`src/rtl/hazard_scoreboard.sv`:
```
// Register hazard scoreboard: per-register pending counters for long-latency writes, RAW/full stall generation.
// Optional write-through bypass of the completing writeback: define HAZARD_SCOREBOARD_WB_BYPASS_EN.
module hazard_scoreboard #(
    parameter int REG_W   = 5,
    parameter int NUM_SRC = 2,
    parameter int CNT_W   = 2,
    parameter int STAT_W  = 32
) (
    input  logic                     clk,
    input  logic                     rst_n,
    input  logic                     id_valid,
    input  logic [NUM_SRC*REG_W-1:0] id_rs_idx,
    input  logic [NUM_SRC-1:0]       id_rs_used,
    input  logic [REG_W-1:0]         id_rd,
    input  logic                     id_long_lat,
    input  logic                     issue,
    input  logic                     wb_valid,
    input  logic [REG_W-1:0]         wb_rd,
    input  logic                     kill_valid,
    input  logic [REG_W-1:0]         kill_rd,
    output logic                     stall_pipeline,
    output logic [1:0]               stall_cause,
    output logic [2**REG_W-1:0]      pending_mask,
    output logic                     sb_error,
    output logic [STAT_W-1:0]        stall_cycles
);
    localparam int NREG = 2**REG_W;

    logic [NREG-1:0][CNT_W-1:0] count;
    logic [NREG-1:0][CNT_W-1:0] count_nxt;
    logic [NREG-1:0]            mask_nxt;
    logic [NREG-1:0]            uf;
    logic [NUM_SRC-1:0]         raw_hit;
    logic                       full_hit;
    logic                       eff_issue;

    function automatic logic [STAT_W-1:0] sat_inc(input logic [STAT_W-1:0] v, input logic en);
        return (en && (v != '1)) ? v + STAT_W'(1) : v;
    endfunction

    for (genvar i = 0; i < NUM_SRC; i++) begin : g_src
        logic [REG_W-1:0] idx;
        logic [CNT_W-1:0] cnt;
        logic             byp;
        assign idx = id_rs_idx[i*REG_W +: REG_W];
        assign cnt = count[idx];
`ifdef HAZARD_SCOREBOARD_WB_BYPASS_EN
        // Write-through regfile: the last outstanding write lands this cycle.
        assign byp = wb_valid & (wb_rd == idx) & (cnt == CNT_W'(1));
`else
        assign byp = 1'b0;
`endif
        assign raw_hit[i] = id_valid & id_rs_used[i] & (idx != '0) & (cnt != '0) & ~byp;
    end

    assign full_hit       = id_valid & id_long_lat & (id_rd != '0) & (&count[id_rd]);
    assign stall_pipeline = (|raw_hit) | full_hit;
    assign eff_issue      = issue & id_valid & ~stall_pipeline;

    always_comb begin
        stall_cause = 2'd0;
        if (|raw_hit)
            stall_cause = 2'd1;
        else if (full_hit)
            stall_cause = 2'd2;
    end

    for (genvar r = 0; r < NREG; r++) begin : g_reg
        if (r == 0) begin : g_zero
            assign count_nxt[r] = '0;
            assign uf[r]        = 1'b0;
            assign mask_nxt[r]  = 1'b0;
        end else begin : g_cnt
            logic           inc, dec_wb, dec_kill;
            logic [CNT_W:0] up, dn;
            assign inc      = eff_issue & id_long_lat & (id_rd == REG_W'(r));
            assign dec_wb   = wb_valid & (wb_rd == REG_W'(r));
            assign dec_kill = kill_valid & (kill_rd == REG_W'(r));
            assign up       = {1'b0, count[r]} + (CNT_W+1)'(inc);
            assign dn       = (CNT_W+1)'(dec_wb) + (CNT_W+1)'(dec_kill);
            // More retirements than outstanding writes: clamp and flag.
            assign uf[r]        = (dn > up);
            assign count_nxt[r] = uf[r] ? '0 : CNT_W'(up - dn);
            assign mask_nxt[r]  = (count_nxt[r] != '0);
        end
    end

    always_ff @(posedge clk) begin
        if (!rst_n) begin
            count        <= '0;
            pending_mask <= '0;
            sb_error     <= 1'b0;
            stall_cycles <= '0;
        end else begin
            count        <= count_nxt;
            pending_mask <= mask_nxt;
            sb_error     <= sb_error | (|uf);
            stall_cycles <= sat_inc(stall_cycles, stall_pipeline);
        end
    end
endmodule

```
`config.mk`:
```
export PLATFORM = asap7
export DESIGN_NAME = hazard_scoreboard
export DESIGN_NICKNAME = d
export VERILOG_FILES = /design/src/rtl/hazard_scoreboard.sv
export SDC_FILE = /design/constraint.sdc
export NUM_CORES = 1
export LEC_CHECK = 0
export BUFFER_PORTS_ARGS = -buffer_cell BUFx2_ASAP7_75t_R
export CORE_UTILIZATION = 25
export CORNER = TC
export CTS_CLUSTER_SIZE = 8
export DETAILED_ROUTE_END_ITERATION = 6
export GPL_TIMING_DRIVEN = 1
export SYNTH_ARGS = -nofsm -noshare
export SYNTH_HDL_FRONTEND = slang
export SYNTH_SLANG_ARGS = --single-unit
```
`constraint.sdc`:
```
# times in ps, capacitances in fF
create_clock -name clk -period 950 [get_ports clk]
set_input_delay 237.5 -clock clk [delete_from_list [all_inputs] [get_ports clk]]
set_output_delay 237.5 -clock clk [all_outputs]
set_load 5 [all_outputs]
```
# --- After elaboration in Yosys (flattened, before gate mapping) ---
# Index checks and enable logic that the tools add are counted.
totals:
  ff_bits: 129
  latch_bits: 0
  ram_bits: 0
  romBits: 0
  inputBits: 34
  output_inout_bits: 68
  wordCells: 445
  memories: 0
classes:
  addsub: 94
  n_mul: 0
  n_div: 0
  magnitude_cmp: 34
  n_eq_ne: 94
  shift: 0
  muxes: 39
  n_bitwise: 108
  reduce_logical: 40
op_table:
  columns: ["cell", "count"]
  rows:
  - ["== test 5 bit, second input constant", 48]
  - ["== test 5 x 4 -> 1 bit, second input constant", 24]
  - ["bitwise AND 1 bit", 105]
  - ["adder 2 x 1 -> 3 bit", 31]
  - ["greater-than comparator 2 x 3 -> 1 bit", 31]
  - ["2-to-1 mux 2 bit", 36]
  - ["nonzero test 2 bit", 33]
  - ["adder 1 x 1 -> 2 bit", 31]
  - ["subtractor 2 bit", 31]
  - ["== test 5 x 3 -> 1 bit, second input constant", 12]
  - ["adder 32 x 1 -> 32 bit, second input constant", 1]
  - ["!= test 32 bit, second input constant", 1]
  - ["OR reduction 31 bit", 1]
  - ["binary-select mux 2 bit (select 5 bit)", 3]
  - ["== test 5 x 2 -> 1 bit, second input constant", 6]
  - ["< comparator 5 x 6 -> 1 bit, second input constant", 3]
  - ["== test 5 x 1 -> 1 bit, second input constant", 3]
  - ["nonzero test 5 bit", 3]
  - ["bitwise OR 1 bit", 2]
  - ["AND reduction 2 bit", 1]
  - ["OR reduction 2 bit", 1]
  - ["logical AND 1 bit", 1]
  - ["NOT 1 bit", 1]

# --- Logic depth before layout (Yosys ltp) ---
# Gate-level depths: netlist (run 1).
logic_depth:
  word_depth: 14
  mapped_depth: 15
  ltp_nobuf: 12

# --- Worst setup path after synthesis (run 1) ---
# Ideal clock, no wire load.
synth_timing:
  kind: "input-to-output"
  from: "in id_rs_idx[5]"
  to: "out stall_cause[1]"
  arrival_ps: 533.4
  t_required_ps: 712.5
  slack_ps: 179.1
  path_stages: 11
  cell_sequence: "BUFx3 > BUFx3 > NAND3x1 > OA211x2 > OA21x2 > AOI21x1 > OA33x2 > NAND2x2 > BUFx2 > OR2x2 > INVx1"
synth_between:
  elab_chain_len: 6
synth_rtl:
  columns: ["item", "line", "text"]
  rows:
  - ["start, declared", "12", "input logic [NUM_SRC*REG_W-1:0] id_rs_idx,"]
  - ["binary-select mux 2 bit (select 5 bit)", "46", "assign cnt = count[idx];"]
  - ["2-to-1 mux 2 bit (not written as such)", "46", null]
  - ["nonzero test 2 bit", "53", "assign raw_hit[i] = id_valid & id_rs_used[i] & (idx != '0) & (cnt != '0) & ~byp;"]
  - ["bitwise AND 1 bit *", "53", null]
  - ["OR reduction 2 bit *", "62", "if (|raw_hit)"]
  - ["2-to-1 mux 2 bit *", "62", null]
  - ["end, declared", "22", "output logic [1:0] stall_cause,"]
# Every way passes the cells marked *; elsewhere a longest branch is shown, timed or not. The select of a mux whose other input is x is not followed.

# --- Worst setup path in the final report (run 1) ---
layout_timing:
  from: "in id_rs_idx[0]"
  to: "out stall_cause[1]"
# Same word-level chain as after synthesis.

==> results of run 1 <==
[power groups by stage]
stage	clock (W)	combinational, W	sequential [W]
global placement	0	0.0000486	0.000164
global route	0.000271	0.0000512	0.000159
floorplan	0	0.0000419	0.000164
finish	0.000263	0.0000495	0.000160
CTS	0.000265	0.0000490	0.000160
detailed placement	0	0.0000489	0.000164
[routing by layer]
layer  wire length (um)  share of wire [%]  global-route usage (%)  vias to the layer above
M3                 2000                 46                    13.8                      887
M6                    9               0.21                   0.117                        2
M2                 1680                 39                    17.2                     6479
M5                  126                2.9                    1.89                       10
M7                    1              0.023                  0.0322                        -
M4                  490                 11                    2.72                      121
M1                    -                  -                       -                     4430
[Yosys cell counts (3+ instances only)]
cell,n
NOR2x1,48
AO32x1,5
XOR2x2,21
OA21x2,41
BUFx6f,3
OR3x1,52
OAI21x1,26
OR5x1,12
AO22x1,3
AND4x1,46
AO31x2,5
BUFx4f,3
AND2x2,137
AO221x1,8
NOR3x1,7
BUFx3,9
NAND2x1,71
AND5x1,3
AO33x2,3
AO211x2,16
NAND3x1,13
OR2x2,20
AO21x1,24
BUFx2,54
DFFHQNx1,126
OR4x1,58
MAJx2,19
AND3x1,118
AOI21x1,13
OA211x2,47
XNOR2x2,70
INVx1,139
AOI211x1,11
[final timing paths]
kind	start	slack, ps	endpoint
setup / recovery	id_rs_idx[0]	114	stall_cause[1]
hold / removal	stall_cycles[29]	71	stall_cycles[29]
setup reg to reg	count[44]	369	sb_error
hold reg to reg	stall_cycles[29]	71	stall_cycles[29]
[sequential cells by signal (all words and copies together) (netlist names)]
name and count:
count 62, stall_cycles 32, pending_mask 31, sb_error 1
[final cells by class]
cell class	count	area share [%]
clock buffers	27	4.86
well taps	178	3.18
inverters	140	3.76
multi-input cells	905	60.5
clock inverters	5	0.447
flip-flops and latches	126	22.5
tie cells	1	0.0268
repair buffers	104	4.69
[metrics by stage]
| stage | cells | cell area [um2] | hold slack [ps] |
|---|---|---|---|
| after floorplan | 1242 | 147 | 67.4 |
| after global placement | 1454 | 154 | 69.9 |
| after detailed placement | 1454 | 154 | 69.9 |
| after CTS | 1486 | 163 | 70.3 |
| after global routing | 1486 | 163 | 72.7 |
| final | 1486 | 163 | 70.7 |
[kinds of logic (layout without fill, tap and decap cells)]
kind of cell,Yosys count,after routing,share of synthesized area (%)
buf+inv,210,276,7.98
flops,126,126,25.0
compound gates,209,209,18.2
simple gates,586,586,37.2
other cells,1,1,0.0297
xor+xnor,91,91,9.92
fa+ha+maj,19,19,1.69
[worst max-delay path, delay by kind of cell]
family / cells / cell delay, ps
AND/OR/NAND/NOR: 5 / 190
AO/OA/AOI/OAI: 1 / 23
buffers and inverters: 4 / 141
==> results.json, run 1 <==
{
  "seqPwrFrac_pct": 33.8,
  "die_w_um": 26.3,
  "drtIter0Drc": 297,
  "power_density_nw_per_um2": 2900,
  "critPathLaunchType": "primary input",
  "fin_skew_ps": 8.04,
  "start_util_pct": 25.3,
  "hold_viol_final": 0,
  "layout.nets": 1329,
  "synthArstFlopShare_pct": 0,
  "endpoint_kind": "primary output",
  "synthToLayoutAreaGrowth_pct": 10.8,
  "totalWireLength_um": 4310,
  "clock_sinks": 126,
  "syn-num-nets": 1276,
  "post-route-util_pct": 28.0,
  "sw_frac_of_total_pct": 24.1,
  "drv_slew": 0,
  "pwr-share-clk_pct": 55.7,
  "fill_cells": 2602,
  "grtUsageTotal_pct": 7.32,
  "synthFlopType": "DFFHQNx1",
  "syn_avg_cell_area_um2": 0.118,
  "finalSetupTns_ps": 0,
  "yosysTopAreaCell": "DFFHQNx1",
  "ctsRootBufferMaster": "BUFx8",
  "cpPeakStageDelay_ps": 59,
  "die-area_um2": 690,
  "critPathKind": "primary input to primary output",
  "intPower_w": 0.000358,
  "synth.distinct_cells": 42,
  "synth_top_area_share_pct": 25.0,
  "die_h_um": 26.3,
  "path_clk_slew_ps": 13,
  "reg2reg_depth": 13,
  "layout-drive-gt1-share_pct": 39.8,
  "synth-seq-cells": 126,
  "crit_chain": "BUFx2 -> INVx1 -> AND3x1 -> OR4x1 -> AND5x1 -> AOI22x1 -> NAND2x2 -> OR2x2 -> INVx1 -> BUFx2",
  "port-buffer-count": 100,
  "maxCapViolations": 0,
  "regArea_um2": 36.7,
  "p_total_w": 0.000472,
  "coreArea_um2": 581,
  "power_frac_comb_pct": 10.5,
  "holdPathStages": 2,
  "p_sw_w": 0.000114,
  "power.leakage_nw": 167,
  "finalCriticalPeriod_ps": 836,
  "layout_commonest_cell": "INVx1",
  "ctsResizeCount": 0,
  "avgViaCountPerCell": 8.03,
  "grt-ovfl-total": 0,
  "vdd_ir_drop_max_uv": 1480,
  "drtAntennaViolNets": 0,
  "setup_ws_ps": 114,
  "cp_max_fo": 29,
  "route.vias.total": 11900,
  "synth_area_um2": 147,
  "insertedDiodeCount": 0,
  "postCtsHoldBufs": 0,
  "cts_buffer_depth": 2,
  "post-place-ws_ps": 115,
  "critical_path.slowest_cell": "INVx1",
  "cts_made_buffers": 17,
  "clk_latency_ps": 81,
  "holdCritPathClass": "register to register",
  "seq_area_frac_synth_pct": 25.0,
  "crit_arrival_ps": 598,
  "drcViolationCount": 0,
  "yosys_warnings": 1,
  "grt_pass1_vias": 10400,
  "fmax_mhz": 1200,
  "max_slew_margin_pct": 10.3,
  "rsz0062_at_grt": "no",
  "grt_pass1_wl_um": 6210,
  "synthTopCellsByArea": "DFFHQNx1 (25%), AND2x2 (8.1%), XNOR2x2 (7.6%)",
  "final.period_utilization_pct": 88.0,
  "syn_inst": 1242,
  "cts_max_level": 4,
  "cts_setup_buffers": 0,
  "tightest_slew_ps": 287,
  "grt_max_degree": 86,
  "layout_common_cells": "INVx1 (139), AND2x2 (137), DFFHQNx1 (126)",
  "cts_tree": "done",
  "finalSetupViolations": 0,
  "rows": 89,
  "place_congestion": 0.619,
  "drt_pass1_iterations": 4,
  "dp_hpwl_um": 3420,
  "critPathRequiredTime_ps": 713,
  "wire_per_inst_um": 2.90,
  "ios": 102,
  "outcome": "completed",
  "multiInputGateArea_um2": 98.6
}
No activity file was read; power rests on OpenSTA's default activity.
==> inputs of run 2 (changes only) <==
--- a/config.mk
+++ b/config.mk
@@ -5,6 +5,7 @@
 export SDC_FILE = /design/constraint.sdc
 export NUM_CORES = 1
 export LEC_CHECK = 0
+export ABC_AREA = 1
 export BUFFER_PORTS_ARGS = -buffer_cell BUFx2_ASAP7_75t_R
 export CORE_UTILIZATION = 25
 export CORNER = TC
==> results.json, run 2 <==
{
  "insertedDiodeCount": 0,
  "ios": 102,
  "critPathRequiredTime_ps": 713,
  "rsz0062_at_grt": "no",
  "cts_buffer_depth": 2,
  "grt_max_degree": 51,
  "final.period_utilization_pct": 87.7,
  "ctsResizeCount": 0,
  "worst_setup_path_endpoint": "stall_pipeline",
  "finalSetupTns_ps": 0,
  "drcViolationCount": 0,
  "drtIter0Drc": 196,
  "synthTopCellsByArea": "DFFHQNx1 (23%), NOR2x1 (9.3%), NAND2x1 (7.6%)",
  "wire_per_inst_um": 2.57,
  "grt_pass1_vias": 11100,
  "coreArea_um2": 622,
  "fin_skew_ps": 7.47,
  "die-area_um2": 735,
  "grtUsageTotal_pct": 7.19,
  "max_slew_margin_pct": 42.3,
  "crit_arrival_ps": 596,
  "layout.nets": 1529,
  "synth-seq-cells": 126,
  "tightest_slew_ps": 185,
  "rows": 92,
  "die_h_um": 27.1,
  "p_total_w": 0.000444,
  "power_density_nw_per_um2": 2570,
  "critical_path.slowest_cell": "NAND2x2",
  "crit_start": "id_rd[0]",
  "cts_made_buffers": 17,
  "avgViaCountPerCell": 7.19,
  "power.leakage_nw": 168,
  "port-buffer-count": 100,
  "dp_cells": 1660,
  "cts_setup_buffers": 0,
  "seq_area_frac_synth_pct": 23.3,
  "dpl-instance-area_um2": 165,
  "drv_slew": 0,
  "syn-num-nets": 1465,
  "outcome": "completed",
  "crit_chain": "BUFx2 -> NAND2x2 -> INVx4 -> NAND2x1 -> AOI21x1 -> NOR2x1 -> NAND2x1 -> OAI21x1 -> NOR2x1 -> OAI21x1 -> INVx1 -> NOR2x2 -> INVx1 -> BUFx2",
  "holdCritPathClass": "register to register",
  "synth_top_area_share_pct": 23.3,
  "fmax_mhz": 1200,
  "start_util_pct": 25.3,
  "layout-drive-gt1-share_pct": 26.1,
  "regMostFlops": "count",
  "critPathLaunchType": "primary input",
  "grt_pass1_wl_um": 6350,
  "reg.largest.list": "count: 62 flops, stall_cycles: 32 flops, pending_mask: 31 flops",
  "yosys_warnings": 1,
  "critPathKind": "primary input to primary output",
  "yosysTopAreaCell": "DFFHQNx1",
  "fin_cells": 1692,
  "totalWireLength_um": 4350,
  "final_cell_area_um2": 173,
  "synthArstFlopShare_pct": 0,
  "netlist_top_cells_count": "INVx1 (235), NOR2x1 (168), NAND2x1 (137)",
  "critPathBufInv": 5,
  "finalSetupViolations": 0,
  "post-place-ws_ps": 114,
  "finalCriticalPeriod_ps": 833,
  "syn_inst": 1431,
  "drt_pass1_iterations": 4,
  "reg2reg_depth": 20,
  "clock_sinks": 126,
  "die_w_um": 27.1,
  "postCtsHoldBufs": 0,
  "dp_hpwl_um": 3480,
  "drtAntennaViolNets": 0,
  "clk_latency_ps": 83,
  "setup_ws_ps": 117,
  "vdd_ir_drop_max_uv": 1300,
  "synthFlopType": "DFFHQNx1",
  "rr_startpoint": "count[46]",
  "hold_viol_final": 0,
  "cts_max_level": 4,
  "synth_area_um2": 158,
  "synthToLayoutAreaGrowth_pct": 9.63,
  "place_congestion": 0.622,
  "grt-ovfl-total": 0,
  "cts_tree": "done",
  "syn_avg_cell_area_um2": 0.110,
  "layout_commonest_cell": "INVx1",
  "layout_common_cells": "INVx1 (235), NOR2x1 (168), NAND2x1 (137)",
  "crit_family": "simple AND/OR/NAND/NOR gates",
  "cp_num_cells": 14,
  "maxCapViolations": 0,
  "route.vias.total": 12200,
  "largest_reg_flops": 62,
  "path_clk_slew_ps": 13,
  "r2r_end": "sb_error",
  "synth.distinct_cells": 41,
  "synth_most_common_cell": "INVx1",
  "cp_max_fo": 15,
  "ff2ff_setup_slack_ps": 378,
  "ctsRootBufferMaster": "BUFx8",
  "endpoint_kind": "primary output",
  "cpPeakStageDelay_ps": 57
}
run 2: final cells by class:
type                    instances  area [um2]
clock buffers                  20        6.30
clock inverters                12        1.39
fillers                      2811         450
inverters                     248        11.1
multi-input cells             996         104
flip-flops and latches        126        36.7
well taps                     184        5.37
tie cells                       1      0.0437
repair buffers                105        7.73
run 2: worst min-delay path by stage:
| stage | start | to | cells past startpoint |
|---|---|---|---|
| 2_1_floorplan | stall_cycles[6] | stall_cycles[6] | 1 |
| 3_3_place_gp | stall_cycles[6] | stall_cycles[6] | 1 |
| 3_5_place_dp | stall_cycles[6] | stall_cycles[6] | 1 |
| 4_1_cts | stall_cycles[9] | stall_cycles[9] | 1 |
| 5_1_grt | stall_cycles[9] | stall_cycles[9] | 1 |
| 6_report | stall_cycles[9] | stall_cycles[9] | 1 |
run 2: logic make-up (layout without fill, tap and decap cells):
family | after synthesis | in the layout | share of synthesized area [%]
AND/OR/NAND/NOR | 625 | 625 | 37.6
other | 1 | 1 | 0.0277
adder cells (fa/ha/maj) | 2 | 2 | 0.166
buffers and inverters | 308 | 385 | 10.6
XOR/XNOR | 47 | 47 | 4.78
AO/OA/AOI/OAI | 322 | 322 | 23.5
flip-flops | 126 | 126 | 23.3
run 2: where the power goes:
group	switching (W)	total [W]	leakage, nW	internal [W]
logic	0.0000348	0.0000476	129	0.0000127
registers	0.000000533	0.000159	27.6	0.000159
clock network	0.0000882	0.000237	11.4	0.000149
total	0.000124	0.000444	168	0.000321
run 2: worst register-to-register path, stage delays in order, from the launching register on:
cell,delay (ps)
DFFHQNx1,76
NAND2x1,38
OAI21x1,17
NOR2x1,17
OAI21x1,12
NAND2x1,16
AOI21x1,18
NOR2x1,15
NOR2x1,26
NAND3x2,68
BUFx3,64
NOR2x2,25
AOI21x1,21
INVx1,19
NAND2x1,23
AOI21x1,18
NAND2x1,17
NOR2x1,15
NAND3x1,17
NOR2x1,17
AOI21x1,13
run 2: through the flow:
step	utilization (%)	hold WS (ps)
4_1_cts	27.8	60.3
3_5_place_dp	26.5	59.1
6_report	27.8	59.8
3_3_place_gp	26.5	59.1
5_1_grt	27.8	61.0
2_1_floorplan	-	57.2
run 2: metal layers:
metal  part of all wire (%)  wire, um  GRT usage (%)
M2                       39      1690           16.1
M3                       47      2040           14.1
M4                       10       434           2.33
M5                      4.3       185           2.68
M6                        0         0              0
M7                        0         0              0
